==> config.mk <==
export PLATFORM = ihp-sg13g2
export DESIGN_NAME = tx_pll_lock_sequencer
export DESIGN_NICKNAME = d
export VERILOG_FILES = /design/src/rtl/tx_pll_lock_sequencer_pkg.sv /design/src/rtl/tx_pll_lock_sequencer_sync.sv /design/src/rtl/tx_pll_lock_sequencer.sv
export SDC_FILE = /design/constraint.sdc
export NUM_CORES = 1
export LEC_CHECK = 0
export ABC_AREA = 1
export CORE_UTILIZATION = 40
export DETAILED_ROUTE_END_ITERATION = 10
export DONT_BUFFER_PORTS = 1
export GPL_TIMING_DRIVEN = 0
export PLACE_DENSITY = 0.52
export SKIP_CTS_REPAIR_TIMING = 1
export SYNTH_ARGS = -nofsm -noshare
export SYNTH_HDL_FRONTEND = slang
export SYNTH_SLANG_ARGS = --single-unit
==> constraint.sdc <==
create_clock -name CLK -period 2 [get_ports CLK]
set_clock_uncertainty 0.1 [all_clocks]
set_input_delay 0.6 -clock CLK [delete_from_list [all_inputs] [get_ports CLK]]
set_output_delay 0.6 -clock CLK [all_outputs]
set_load 0.05 [all_outputs]
==> src/rtl/tx_pll_lock_sequencer_pkg.sv <==
// tx_pll_seq_pkg: shared types and widths for the TX PLL lock sequencer.
//   tx_pll_seq_state_t : sequencer FSM states
//   TXPS_CNT_W         : width of the stability / timeout counters
//   TXPS_RETRY_W       : width of the restart retry counter
//   TXPS_LOSS_W        : width of the lock-loss counter
//   TXPS_RST_W         : width of the restart pulse counter
package tx_pll_seq_pkg;

  localparam int unsigned TXPS_CNT_W   = 20;
  localparam int unsigned TXPS_RETRY_W = 4;
  localparam int unsigned TXPS_LOSS_W  = 8;
  localparam int unsigned TXPS_RST_W   = 8;

  typedef enum logic [2:0] {
    TXPS_RESTART,
    TXPS_WAIT_LOCK,
    TXPS_STABLE,
    TXPS_READY,
    TXPS_FAULT
  } tx_pll_seq_state_t;

endpackage

==> src/rtl/tx_pll_lock_sequencer_sync.sv <==
// tx_pll_lock_sync: two-flop synchroniser for the raw PLL lock.
//   clk     : destination clock
//   rst_n   : asynchronous active-low reset, output resets to 0
//   async_i : asynchronous input
//   sync_o  : input synchronised to clk (2-cycle latency)
module tx_pll_lock_sync (
  input  logic clk,
  input  logic rst_n,
  input  logic async_i,
  output logic sync_o
);

  logic meta_q, meta_d;
  logic sync_q, sync_d;

  always_comb begin
    meta_d = async_i;
    sync_d = meta_q;
  end

  always_ff @(posedge clk or negedge rst_n) begin
    if (!rst_n) begin
      meta_q <= 1'b0;
      sync_q <= 1'b0;
    end else begin
      meta_q <= meta_d;
      sync_q <= sync_d;
    end
  end

  assign sync_o = sync_q;

endmodule

==> src/rtl/tx_pll_lock_sequencer.sv <==
// tx_pll_lock_sequencer: supervises the TX PLL lock, qualifies it over a
// stability window, restarts the PLL on timeout with bounded retries and
// releases the lane reset only while the PLL is qualified locked.
//   CLK           : fabric clock
//   ARST_N        : asynchronous active-low reset (deassertion pre-synchronised)
//   LOCK          : raw PLL lock, asynchronous
//   CLEAR         : single-cycle pulse, clears counters and exits FAULT
//   PLL_RESTART_N : active-low PLL restart request
//   LANE_RST_N    : active-low lane reset, high only in READY
//   READY         : PLL qualified locked
//   FAULT         : sticky retry exhaustion
//   RETRY_CNT     : restarts issued since reset or CLEAR
//   LOSS_CNT      : saturating lock-loss count (only with TX_PLL_SEQ_LOSS_CNT_EN)
// Optional feature macro: TX_PLL_SEQ_LOSS_CNT_EN
module tx_pll_lock_sequencer
  import tx_pll_seq_pkg::*;
#(
  parameter int unsigned STABLE_CYCLES  = 1024,
  parameter int unsigned LOCK_TIMEOUT   = 1000000,
  parameter int unsigned RESTART_CYCLES = 64,
  parameter int unsigned MAX_RETRIES    = 3
) (
  input  logic                    CLK,
  input  logic                    ARST_N,
  input  logic                    LOCK,
  input  logic                    CLEAR,
  output logic                    PLL_RESTART_N,
  output logic                    LANE_RST_N,
  output logic                    READY,
  output logic                    FAULT,
  output logic [TXPS_RETRY_W-1:0] RETRY_CNT
`ifdef TX_PLL_SEQ_LOSS_CNT_EN
  ,
  output logic [TXPS_LOSS_W-1:0]  LOSS_CNT
`endif
);

  // Counters compare against "last" values so the transition happens on the
  // N-th cycle spent in the state.
  localparam logic [TXPS_CNT_W-1:0]   STAB_LAST = TXPS_CNT_W'(STABLE_CYCLES - 1);
  localparam logic [TXPS_CNT_W-1:0]   TO_LAST   = TXPS_CNT_W'(LOCK_TIMEOUT - 1);
  localparam logic [TXPS_RST_W-1:0]   RST_LAST  = TXPS_RST_W'(RESTART_CYCLES - 1);
  localparam logic [TXPS_RETRY_W-1:0] RETRY_MAX = TXPS_RETRY_W'(MAX_RETRIES);

  logic lock_s;

  tx_pll_lock_sync u_lock_sync (
    .clk     (CLK),
    .rst_n   (ARST_N),
    .async_i (LOCK),
    .sync_o  (lock_s)
  );

  tx_pll_seq_state_t        state_q, state_d;
  logic [TXPS_RST_W-1:0]    rst_cnt_q, rst_cnt_d;
  logic [TXPS_CNT_W-1:0]    to_cnt_q, to_cnt_d;
  logic [TXPS_CNT_W-1:0]    stab_cnt_q, stab_cnt_d;
  logic [TXPS_RETRY_W-1:0]  retry_cnt_q, retry_cnt_d;
  logic                     pll_restart_n_q, lane_rst_n_q, ready_q, fault_q;
  logic                     timeout;
  logic                     retry_ok;
`ifdef TX_PLL_SEQ_LOSS_CNT_EN
  logic [TXPS_LOSS_W-1:0]   loss_cnt_q, loss_cnt_d;
`endif

  assign timeout  = (to_cnt_q == TO_LAST);
  assign retry_ok = (retry_cnt_q < RETRY_MAX);

  always_comb begin
    state_d     = state_q;
    rst_cnt_d   = rst_cnt_q;
    to_cnt_d    = to_cnt_q;
    stab_cnt_d  = stab_cnt_q;
    retry_cnt_d = retry_cnt_q;
`ifdef TX_PLL_SEQ_LOSS_CNT_EN
    loss_cnt_d  = loss_cnt_q;
`endif

    unique case (state_q)
      TXPS_RESTART: begin
        if (rst_cnt_q == RST_LAST) begin
          state_d  = TXPS_WAIT_LOCK;
          to_cnt_d = '0;
        end else begin
          rst_cnt_d = rst_cnt_q + 1'b1;
        end
      end

      // Timeout beats a lock seen on the last cycle of the window; otherwise
      // STABLE would start with an already expired timeout counter.
      TXPS_WAIT_LOCK: begin
        to_cnt_d = to_cnt_q + 1'b1;
        if (timeout) begin
          state_d   = retry_ok ? TXPS_RESTART : TXPS_FAULT;
          rst_cnt_d = '0;
          if (retry_ok) retry_cnt_d = retry_cnt_q + 1'b1;
        end else if (lock_s) begin
          state_d    = TXPS_STABLE;
          stab_cnt_d = '0;
        end
      end

      // Priority: completed qualification, then timeout, then lock drop.
      // A drop on the completing cycle fails the first term and falls through.
      TXPS_STABLE: begin
        to_cnt_d = to_cnt_q + 1'b1;
        if (lock_s && (stab_cnt_q == STAB_LAST)) begin
          state_d = TXPS_READY;
        end else if (timeout) begin
          state_d   = retry_ok ? TXPS_RESTART : TXPS_FAULT;
          rst_cnt_d = '0;
          if (retry_ok) retry_cnt_d = retry_cnt_q + 1'b1;
        end else if (!lock_s) begin
          state_d = TXPS_WAIT_LOCK;
        end else begin
          stab_cnt_d = stab_cnt_q + 1'b1;
        end
      end

      TXPS_READY: begin
        if (!lock_s) begin
          state_d  = TXPS_WAIT_LOCK;
          to_cnt_d = '0;
`ifdef TX_PLL_SEQ_LOSS_CNT_EN
          if (loss_cnt_q != '1) loss_cnt_d = loss_cnt_q + 1'b1;
`endif
        end
      end

      TXPS_FAULT: begin
        if (CLEAR) begin
          state_d   = TXPS_RESTART;
          rst_cnt_d = '0;
        end
      end

      default: begin
        state_d   = TXPS_RESTART;
        rst_cnt_d = '0;
      end
    endcase

    // CLEAR overrides any same-cycle increment.
    if (CLEAR) begin
      retry_cnt_d = '0;
`ifdef TX_PLL_SEQ_LOSS_CNT_EN
      loss_cnt_d  = '0;
`endif
    end
  end

  always_ff @(posedge CLK or negedge ARST_N) begin
    if (!ARST_N) begin
      state_q         <= TXPS_RESTART;
      rst_cnt_q       <= '0;
      to_cnt_q        <= '0;
      stab_cnt_q      <= '0;
      retry_cnt_q     <= '0;
      pll_restart_n_q <= 1'b0;
      lane_rst_n_q    <= 1'b0;
      ready_q         <= 1'b0;
      fault_q         <= 1'b0;
`ifdef TX_PLL_SEQ_LOSS_CNT_EN
      loss_cnt_q      <= '0;
`endif
    end else begin
      state_q         <= state_d;
      rst_cnt_q       <= rst_cnt_d;
      to_cnt_q        <= to_cnt_d;
      stab_cnt_q      <= stab_cnt_d;
      retry_cnt_q     <= retry_cnt_d;
      pll_restart_n_q <= (state_d != TXPS_RESTART);
      lane_rst_n_q    <= (state_d == TXPS_READY);
      ready_q         <= (state_d == TXPS_READY);
      fault_q         <= (state_d == TXPS_FAULT);
`ifdef TX_PLL_SEQ_LOSS_CNT_EN
      loss_cnt_q      <= loss_cnt_d;
`endif
    end
  end

  assign PLL_RESTART_N = pll_restart_n_q;
  assign LANE_RST_N    = lane_rst_n_q;
  assign READY         = ready_q;
  assign FAULT         = fault_q;
  assign RETRY_CNT     = retry_cnt_q;
`ifdef TX_PLL_SEQ_LOSS_CNT_EN
  assign LOSS_CNT      = loss_cnt_q;
`endif

endmodule

== Word-level counts from Yosys, hierarchy flattened ==
Index checks and enable logic that the tools add are counted.
Operators by class
  shifts and indexed selects: 0
  divide/modulo/power cells: 0
  add/sub/neg operators: 4
  magnitude comparators: 1
  muxes and demuxes: 28
  reduce and logical (&&, ||, !) cells: 11
  equal/unequal tests: 19
  multiply operators: 0
  bitwise operators: 1
Operators with widths (number)
  20-bit 2-to-1 mux: 7
  20-bit case mux with 3 select lines: 1
  20-bit by 1-bit adder with 20-bit output (second input constant): 2
  20-bit case mux with 2 select lines: 1
  8-bit case mux with 5 select lines: 1
  8-bit 2-to-1 mux: 4
  3-bit 2-to-1 mux: 8
  20-bit by 10-bit equality test with 1-bit output (second input constant): 1
  20-bit equality test (second input constant): 1
  4-bit 2-to-1 mux: 4
  3-bit case mux with 5 select lines: 1
  2-bit inequality test (second input constant): 7
  3-bit by 2-bit equality test with 1-bit output (second input constant): 3
  3-bit nonzero test: 3
  8-bit by 1-bit adder with 8-bit output (second input constant): 1
  8-bit by 6-bit equality test with 1-bit output (second input constant): 1
  4-bit case mux with 2 select lines: 1
  3-bit equality test (second input constant): 2
  6-bit AND reduction: 1
  4-bit by 1-bit adder with 4-bit output (second input constant): 1
  4-bit by 2-bit less-than comparator with 1-bit output (second input constant): 1
  2-bit by 1-bit inequality test with 1-bit output (second input constant): 2
  4-bit AND reduction: 1
  3-bit by 1-bit equality test with 1-bit output (second input constant): 1
  8 further kinds: 8
Storage, ports and cells
  bits in writable memories: 0
  bits in read-only memories: 0
  bits of input ports: 4
  register bits: 60
  word-level logic and storage cells: 74
  bits in latches: 0
  output and inout port bits: 8
  memories kept: 0

== Depth between registers and ports, before layout ==
Gate-level depths: netlist of run 1.
  depth after elaboration: 6
  gate-level depth with buffers: 14

== By module ==
Synthesis of run 1 repeated with hierarchy kept, for this count alone.
Second synthesis, totals
  cells, all modules: 349
  area total of the unflattened synthesis: 5337.9 sq um
Modules (own cells, without submodules)
  tx_pll_lock_sequencer: area each 5239.9 sq um, sequential area each 2792.4 sq um, cells an instance 347, instances 1
  tx_pll_lock_sync: area each 98.0 sq um, sequential area each 98.0 sq um, cells an instance 2, instances 1

== Least setup slack after synthesis of run 1 ==
OpenSTA, ideal clock, no wires.
  path kind: register -> register
  start: reg, netlist name FAULT
  end: reg to_cnt_q[15]
  clock period less this slack: 1512 ps
  slack: 488 ps
  library setup time: 130 ps
  data arrival time: 1282 ps
  cell stages (with the launch flop): 13
  buffers on the path: 0
  cells stage by stage: dfrbpq_1 -> nor3_1 -> nand2_1 -> nand3_1 -> nor3_2 -> nand2_2 -> nor2_2 -> nand2_2 -> nor3_2 -> nand2_2 -> inv_1 -> nor2_1 -> nor3_1
RTL lines
  end signal: assignment: RTL line tx_pll_lock_sequencer.sv:169  | to_cnt_q <= to_cnt_d;
  end: declaration: RTL line tx_pll_lock_sequencer.sv:56  | logic [TXPS_CNT_W-1:0] to_cnt_q, to_cnt_d;

==> results of run 1 <==
## per-layer routing
layer	vias up	part of all wire
Metal5	-	0
Metal4	0	0.0032
Metal3	10	0.45
Metal2	957	0.55
Metal1	1241	-
## cell usage after synthesis, types with 5 or more instances
cell type  number  area (µm²)
nor3_2          5        81.6
nor2_2          6        65.3
nor2_1         63         457
nor3_1         41         372
nand4_1         8        87.1
nand2_1        31         225
o21ai_1        15         136
nand3_1        27         245
nand2b_1        5        45.4
a21oi_1        13         118
inv_1          48         261
nand2_2         5        54.4
buf_1           5        36.3
dfrbpq_1       59        2890
## where the power goes
part | switching (µW) | total [µW] | internal [µW]
Clock | 342 | 950 | 608
Sequential | 71.0 | 1880 | 1800
Combinational | 368 | 547 | 179
Total | 781 | 3370 | 2590
## cells in the final DEF (no fill, tap or decap), drive strengths merged
cell and n:
nor3 46, inv 54, a21oi 13, nand2 36, nor2 69, nand3 27
dfrbpq 59, xor2 1, nand2b 5, buf 30, nor4 2, xnor2 2
nand4 8, a22oi 1, and2 3, o21ai 15, and3 2, nor2b 3
## critical path, cell delays in order, from the launching register on
cell and delay (ns):
dfrbpq_1 0.34, nor3_1 0.20, nand2_1 0.13, nand3_1 0.10, buf_1 0.11, buf_1 0.17
nor2_2 0.12, buf_1 0.10, buf_1 0.15, nor3_1 0.13
## stage by stage
stage	instance area (µm²)	setup slack, ns
2_1_floorplan	5250	0.488
3_3_place_gp	5250	0.164
3_5_place_dp	5280	0.0528
4_1_cts	5700	0.0358
5_1_grt	5720	0.0262
6_report	5720	0.218
## kinds of logic (layout without fill, tap and decap cells)
family	after synthesis	count (layout)	share of synthesized area
AOI/OAI and AO/OA	29	29	0.0505
xor gates and xnor gates	3	3	0.00830
buffers and inverters	55	84	0.0598
DFF	59	59	0.551
and+or+nand+nor	201	201	0.331
## final cells by class
type,count,area [µm²],share of cell area
Sequential cell,59,2890,0.505
Multi-Input combinational cell,233,2050,0.358
Inverter,49,269,0.0469
Timing Repair Buffer,7,50.8,0.00888
Buffer,6,45.4,0.00793
Clock buffer,17,392,0.0685
Clock inverter,5,27.2,0.00476
## final timing paths
check | from | endpoint | slack [ns] | cells after the start
max | FAULT | to_cnt_q[15] | 0.22 | 9
min | u_lock_sync.meta_q | u_lock_sync.sync_o | 0.11 | 0
max reg2reg | FAULT | to_cnt_q[15] | 0.22 | 9
min reg2reg | u_lock_sync.meta_q | u_lock_sync.sync_o | 0.11 | 0
max in group asynchronous | ARST_N | FAULT | 1.47 | 0
min in group asynchronous | ARST_N | to_cnt_q[4] | 0.27 | 0
## sequential cells by signal, summed over array words and instances, names as in the netlist
name,cells
rst_cnt_q,8
FAULT,1
u_lock_sync.meta_q,1
RETRY_CNT,4
PLL_RESTART_N,1
stab_cnt_q,20
READY,1
to_cnt_q,20
u_lock_sync.sync_o,1
state_q,2
==> results.cfg, run 1 <==
[pwr]
finalPower_uw = 3370
p_leak_uw = 0.453
ir_drop_v = 0.0192
p_per_area_mw_per_mm2 = 589

[floorplanning]
die_y_um = 150
die_area_mm2 = 0.0224
start_util = 0.419
rows = 29
core_region_area_mm2 = 0.0125
nWellTaps = 0
io_pins = 12
die_w_um = 150

[synth]
synthesis.area_mm2 = 0.00525
yosysWarnings = 1
avgSynthCellArea_um2 = 15.1
synth-seq-area-share = 0.551
synth_flop_cell = dfrbpq_1
syn_inst = 347
synth-seq-cells = 59
synth_cell_types = 23
syn-num-nets = 351

[timing]
slew_violations = 0
rsz0062_at_grt = false
finalCritPeriodShare = 0.891
fmax_mhz = 561
hold_viol = 0
drv_fanout = 1
fin_setup_tns_ns = 0
tightest_slew_ns = 0.323
finalSetupViolCount = 0
fin_crit_ns = 1.78
slew_headroom = 0.871
fin_hold_ws_ns = 0.111

[detailed_routing]
wirelength_um = 7410
drc = 0
wl_per_cell_um = 19.7
drtIter0Drc = 112
firstDrtPassIters = 4
metal2Wirelength_um = 4050
wl_metal4_um = 24
wl_metal3_um = 3330
postRouteAntennaNets = 0
avgViaCountPerCell = 5.87
via_count = 2208

[min_path]
min_path_type = register to register

[placement]
port_buffers = 0
dp_cells = 351
gp_congestion = 0.448
post-dp-hpwl_um = 5200

[outcome]
violations = max-fanout violations
status = finished with violations

[flow_run]
max_cap_violations = 0

[clock_network]
htreeDepth = 4
clock_path_buffers = 2
cts_num_sinks = 59
clockRootBuffer = buf_4
numCtsBuffers = 17
cts_tree = done
insertion_delay_ns = 0.33
clk_pin_slew_ns = 0.03

[global_route]
grt_pass1_wl_um = 12300
grt_max_degree = 60
grt_pass1_vias = 2194
grt.total_usage = 0.0491
grt_busiest_layer = Metal2
use_metal4 = 0
grt_overflow = 0
use_metal2 = 0.117
use_metal3 = 0.0825
antenna_found_initial = 0

[setup_path]
cp-start-kind = register
critPathKind = register to register
cp.required_ns = 2.09
worstPathArrival_ns = 1.87
path_max_fanout = 8
critPathCaptureType = register

[final_layout]
syn_to_final_growth_pct = 9.02
final.fill_count = 745
fin_util = 0.457
finalNonFillerCells = 376
diodes = 0
drive_gt1_frac = 0.0957
layout.nets = 377
No activity file was read; power rests on OpenSTA's default activity.
==> run 2, diff against run 1 <==
--- a/config.mk
+++ b/config.mk
@@ -14,4 +14,5 @@
 export SKIP_CTS_REPAIR_TIMING = 1
 export SYNTH_ARGS = -nofsm -noshare
 export SYNTH_HDL_FRONTEND = slang
+export SYNTH_HIERARCHICAL = 1
 export SYNTH_SLANG_ARGS = --single-unit
==> run 2 against run 1 <==
- the run still ends with max-fanout violations unresolved
- clock-buffer cell count stayed put
- combinational power is 10% higher
- global-route usage is 0.44 points higher
- first-iteration DRC count is 7.1% higher
- utilization is 0.68 points lower
- die area is 1.3% higher
- sequential share of layout area is 1.3 points lower
- final area is 2.8% higher
- critical path type unchanged
- critical endpoint is now stab_cnt_q[14]
==> results.cfg, run 2 <==
[outcome]
status = finished with violations
violations = max-fanout violations

[placement]
post-dp-hpwl_um = 5490
gp_congestion = 0.450
port_buffers = 0
dp_slack_ns = -0.0361

[detailed_routing]
wl_metal3_um = 3910
drtIter0Drc = 120
postRouteAntennaNets = 0
wl_per_cell_um = 20.8
metal2Wirelength_um = 4070
wirelength_um = 8020
via_count = 2342
avgViaCountPerCell = 6.08
firstDrtPassIters = 4
drc = 0
wl_metal4_um = 46
dr.max_layer_used = Metal4

[clock_network]
insertion_delay_ns = 0.33
htreeDepth = 4
cts_num_sinks = 59
clock_path_buffers = 2
cts_tree = done
numCtsBuffers = 17
clk_pin_slew_ns = 0.03
clockRootBuffer = buf_4

[pwr]
clock_power_share = 0.276
p_int_uw = 2630
finalPower_uw = 3440
switching_share = 0.234
combPwrFrac = 0.175
ir_drop_v = 0.0102
p_sw_uw = 805
p_per_area_mw_per_mm2 = 585
p_seq_frac = 0.549
p_leak_uw = 0.475

[synth]
avgSynthCellArea_um2 = 15.3
synth-seq-cells = 59
synthesis.area_mm2 = 0.00534
syn_inst = 349
synth-seq-area-share = 0.541
synth_top_area_frac = 0.541
synth_flop_cell = dfrbpq_1
ys_top_cells_by_count = 59 x dfrbpq_1, 54 x nor2_1, 45 x inv_1
synth_area_leaders = dfrbpq_1 54%, nor2_1 7.3%, nor3_1 6.3%, nand3_1 4.8%, nand2_1 4.6%
synth_top_cell_by_area = dfrbpq_1
synth_cell_types = 28
synth_most_common_cell = dfrbpq_1
syn-num-nets = 353
yosysWarnings = 4

[timing]
setup_ws_ns = 0.199
hold_viol = 0
fin_hold_ws_ns = 0.0979
slew_violations = 0
tightest_slew_ns = 0.275
fmax_mhz = 555
finalSetupViolCount = 0
slew_headroom = 0.890
fin_crit_ns = 1.80
drv_fanout = 1
finalCritPeriodShare = 0.900

[floorplanning]
start_util = 0.409
core_region_area_mm2 = 0.0131
die_y_um = 151
die_area_mm2 = 0.0227
nWellTaps = 0
die_w_um = 151
rows = 30
io_pins = 12

[global_route]
grt_pass1_wl_um = 13400
grt_max_degree = 60
grt_pass1_vias = 2405
grt_overflow = 0
antenna_found_initial = 0
grt.total_usage = 0.0535

[final_layout]
reg_top3 = stab_cnt_q: 20 flops, to_cnt_q: 20 flops, rst_cnt_q: 8 flops
final_common_cell = dfrbpq_1
syn_to_final_growth_pct = 10.1
diodes = 0
fin_util = 0.450
layout.nets = 386
layout_common_cells = 58 x dfrbpq_1, 52 x nor2_1, 50 x inv_1
drive_gt1_frac = 0.132

[setup_path]
path_max_fanout = 8
cp-start-kind = register
critPathCaptureType = register
reg2reg_slack_ns = 0.20
critPathKind = register to register
worstPathArrival_ns = 1.91
cp.required_ns = 2.11

[flow_run]
max_cap_violations = 0

[min_path]
min_path_type = register to register
==> run 2: logic make-up (layout without fill, tap and decap cells) <==
family / count (synthesis) / in the layout / synth area share
simple gates: 202 / 202 / 0.335
flops: 59 / 59 / 0.541
buf+inv: 54 / 90 / 0.0622
compound gates: 32 / 32 / 0.0554
xor+xnor: 2 / 2 / 0.00544
==> run 2: worst max-delay path: stages (launching register included) <==
cell and delay, ns:
dfrbpq_1 0.22, nand3_1 0.13, nor2b_2 0.11, nand4_1 0.13, buf_2 0.11, nor2_2 0.07
nand4_1 0.11, buf_2 0.11, nor2_2 0.08, nor2_2 0.10, inv_4 0.04, buf_2 0.13
nor2b_2 0.06, nand2_2 0.04, nor2b_1 0.04, nor3_2 0.08
==> run 2: worst paths after layout <==
check                      cells after the start            endpoint               start
setup / recovery                              15      stab_cnt_q[14]       stab_cnt_q[0]
hold / removal                                 0  u_lock_sync/sync_o  u_lock_sync/meta_q
setup reg to reg                              15      stab_cnt_q[14]       stab_cnt_q[0]
hold reg to reg                                0  u_lock_sync/sync_o  u_lock_sync/meta_q
max in group asynchronous                      0      stab_cnt_q[18]              ARST_N
min in group asynchronous                      0       stab_cnt_q[7]              ARST_N
==> run 2: layout make-up <==
type | instances | area, µm²
Buffer | 6 | 61.7
Clock buffer | 17 | 392
Clock inverter | 5 | 27.2
Fill cell | 790 | 7190
Inverter | 48 | 270
Multi-Input combinational cell | 236 | 2120
Sequential cell | 59 | 2890
Timing Repair Buffer | 14 | 112
==> run 2: routing by layer <==
layer / track usage / vias to the layer above
Metal1: - / 1270
Metal2: 0.121 / 1060
Metal3: 0.0950 / 12
Metal4: 0 / 0
Metal5: 0 / -
==> run 2: per-stage QoR <==
stage / setup TNS [ns] / instance area (µm²) / std cells
floorplan: 0 / 5340 / 349
global placement: 0 / 5340 / 349
detailed placement: -0.125 / 5380 / 355
CTS: -0.353 / 5800 / 377
global route: -0.00190 / 5880 / 385
finish: 0 / 5880 / 385
==> run 2: power groups by stage <==
| stage | logic [µW] | clock network [µW] | registers [µW] |
|---|---|---|---|
| after floorplan | 428 | 0 | 1890 |
| after global placement | 541 | 0 | 1900 |
| after detailed placement | 581 | 0 | 1900 |
| after CTS | 585 | 979 | 1890 |
| after global routing | 691 | 1030 | 1900 |
| final | 603 | 950 | 1890 |
==> run 3, diff against run 2 <==
--- a/config.mk
+++ b/config.mk
@@ -5,12 +5,11 @@
 export SDC_FILE = /design/constraint.sdc
 export NUM_CORES = 1
 export LEC_CHECK = 0
-export ABC_AREA = 1
 export CORE_UTILIZATION = 40
 export DETAILED_ROUTE_END_ITERATION = 10
 export DONT_BUFFER_PORTS = 1
 export GPL_TIMING_DRIVEN = 0
-export PLACE_DENSITY = 0.52
+export PLACE_DENSITY = 0.65
 export SKIP_CTS_REPAIR_TIMING = 1
 export SYNTH_ARGS = -nofsm -noshare
 export SYNTH_HDL_FRONTEND = slang
==> run 3 against run 2 <==
- the run still ends with max-fanout violations unresolved
- non-clock buffer count increased by 16
- hold slack is essentially flat
- combinational power increased by 64%
- utilization barely moved
- total power is 12% higher
- sequential power barely moved
- global-route usage rose by 0.50 points
- critical endpoint is now stab_cnt_q[1]
==> results.cfg, run 3 <==
[outcome]
status = finished with violations
violations = max-fanout violations

[timing]
fin_setup_tns_ns = 0
fin_hold_ws_ns = 0.0980
fin_crit_ns = 1.83
slew_headroom = 0.834
slew_violations = 0
drv_fanout = 1
finalSetupViolCount = 0
rsz0062_at_grt = false
finalCritPeriodShare = 0.917
hold_viol = 0
tightest_slew_ns = 0.417
fmax_mhz = 545

[synth]
synth_area_leaders = dfrbpq_1 47%, o21ai_1 5.0%, a21oi_1 4.3%, mux2_1 3.8%, nand3_1 3.5%
synth_cell_types = 35
synth_most_common_cell = dfrbpq_1
synth_top_area_frac = 0.471
synth-compound-area-share = 0.136
synthesis.area_mm2 = 0.00614
ys_top_cells_by_count = 59 x dfrbpq_1, 34 x o21ai_1, 29 x a21oi_1
synth_top_cell_by_area = dfrbpq_1
synth.mux.area_fraction = 0.0384
synthSimpleGateAreaFrac = 0.295
synth-seq-area-share = 0.471
synth_comb_area_leader = simple AND/OR/NAND/NOR gates
syn_inst = 380
synth-xor-area-share = 0.00709
syn-num-nets = 384
synth-seq-cells = 59
synth_flop_cell = dfrbpq_1
avgSynthCellArea_um2 = 16.2
yosysWarnings = 4

[global_route]
use_metal3 = 0.0948
use_metal2 = 0.143
antenna_found_initial = 0
grt_overflow = 0
use_metal4 = 0.00196
grt_max_degree = 60
grt_pass1_wl_um = 17400
grt.total_usage = 0.0585
grt_busiest_layer = Metal2
grt_pass1_vias = 2903

[setup_path]
cp.required_ns = 2.11
worstPathArrival_ns = 1.94
critPathCaptureType = register
path_max_fanout = 8
cp-start-kind = register
critPathKind = register to register
reg2reg_slack_ns = 0.17

[floorplanning]
die_w_um = 159
die_y_um = 159
nWellTaps = 0
start_util = 0.412
rows = 32
io_pins = 12
core_region_area_mm2 = 0.0149
die_area_mm2 = 0.0253

[final_layout]
final_common_cell = dfrbpq_1
fin_area_mm2 = 0.00671
syn_to_final_growth_pct = 9.25
layout.nets = 422
fin_util = 0.450
diodes = 0
reg_top3 = stab_cnt_q: 20 flops, to_cnt_q: 20 flops, rst_cnt_q: 8 flops
drive_gt1_frac = 0.105
layout_common_cells = 58 x dfrbpq_1, 34 x o21ai_1, 29 x a21oi_1

[clock_network]
cts_num_sinks = 59
htreeDepth = 4
clockRootBuffer = buf_4
numCtsBuffers = 17
cts_tree = done
insertion_delay_ns = 0.33
clk_pin_slew_ns = 0.03
clock_path_buffers = 2

[min_path]
min_path_type = register to register

[placement]
post-dp-hpwl_um = 7130
port_buffers = 0
place_area_mm2 = 0.00624
gp_congestion = 0.480

[pwr]
ir_drop_v = 0.00623
p_leak_uw = 0.545
p_per_area_mw_per_mm2 = 573
finalPower_uw = 3840

[detailed_routing]
wl_per_cell_um = 24.5
drtIter0Drc = 194
firstDrtPassIters = 6
via_count = 2875
avgViaCountPerCell = 6.83
drc = 0
postRouteAntennaNets = 0
wirelength_um = 10300

[flow_run]
max_cap_violations = 0
run 3: cell count changes after synthesis, moves of 9 or more:
cell / change
or3_1: +9
nor3_1: -24
nand2_1: -9
nor4_1: +9
inv_1: -25
o21ai_1: +16
a21oi_1: +17
nor2_1: -30
nor2b_1: +9
mux2_1: +13
a21o_1: +13
run 3: final cells by class:
| class | count | area, µm² |
|---|---|---|
| multi-input cells | 284 | 2940 |
| clock inverters | 5 | 27.2 |
| flip-flops and latches | 59 | 2890 |
| repair buffers | 19 | 140 |
| plain buffers | 17 | 212 |
| clock buffers | 17 | 392 |
| inverters | 20 | 109 |
| fillers | 891 | 8210 |
run 3: per-layer routing:
layer,wire length [µm],vias up
Metal5,10,-
Metal4,365,3
Metal1,-,1491
Metal2,5210,1317
Metal3,4740,64
run 3: final timing paths:
| path | startpoint | to | cells after the start |
|---|---|---|---|
| min in group asynchronous | ARST_N | stab_cnt_q[4] | 0 |
| worst min register to register | u_lock_sync/meta_q | u_lock_sync/sync_o | 0 |
| worst max-delay path | to_cnt_q[12] | stab_cnt_q[1] | 9 |
| max in group asynchronous | ARST_N | rst_cnt_q[2] | 0 |
| worst max register to register | to_cnt_q[12] | stab_cnt_q[1] | 9 |
| worst min-delay path | u_lock_sync/meta_q | u_lock_sync/sync_o | 0 |
run 3: cell families (layout without fill, tap and decap cells):
kind of cell	count (synthesis)	in the layout
AOI/OAI and AO/OA	84	84
xor gates and xnor gates	3	3
buffers and inverters	37	78
DFF	59	59
muxes	13	13
and+or+nand+nor	184	184
run 3: report_power, final:
group          switching (µW)  internal, µW
registers                95.1          1800
clock network             349           609
logic                     606           383
total                    1050          2790
run 3: through the flow:
| step | setup slack [ns] | instances |
|---|---|---|
| 6_report | 0.167 | 421 |
| 3_5_place_dp | -0.0204 | 393 |
| 5_1_grt | 0.00871 | 421 |
| 3_3_place_gp | 0.215 | 380 |
| 4_1_cts | -0.0638 | 415 |
| 2_1_floorplan | 0.506 | 380 |
run 3: worst max-delay path: stages, from the launching register on:
cell	delay [ns]
dfrbpq_1	0.23
nor4_1	0.24
and3_1	0.16
buf_1	0.14
a21oi_2	0.13
buf_1	0.18
buf_4	0.12
buf_1	0.19
nor2_2	0.10
mux2_1	0.12
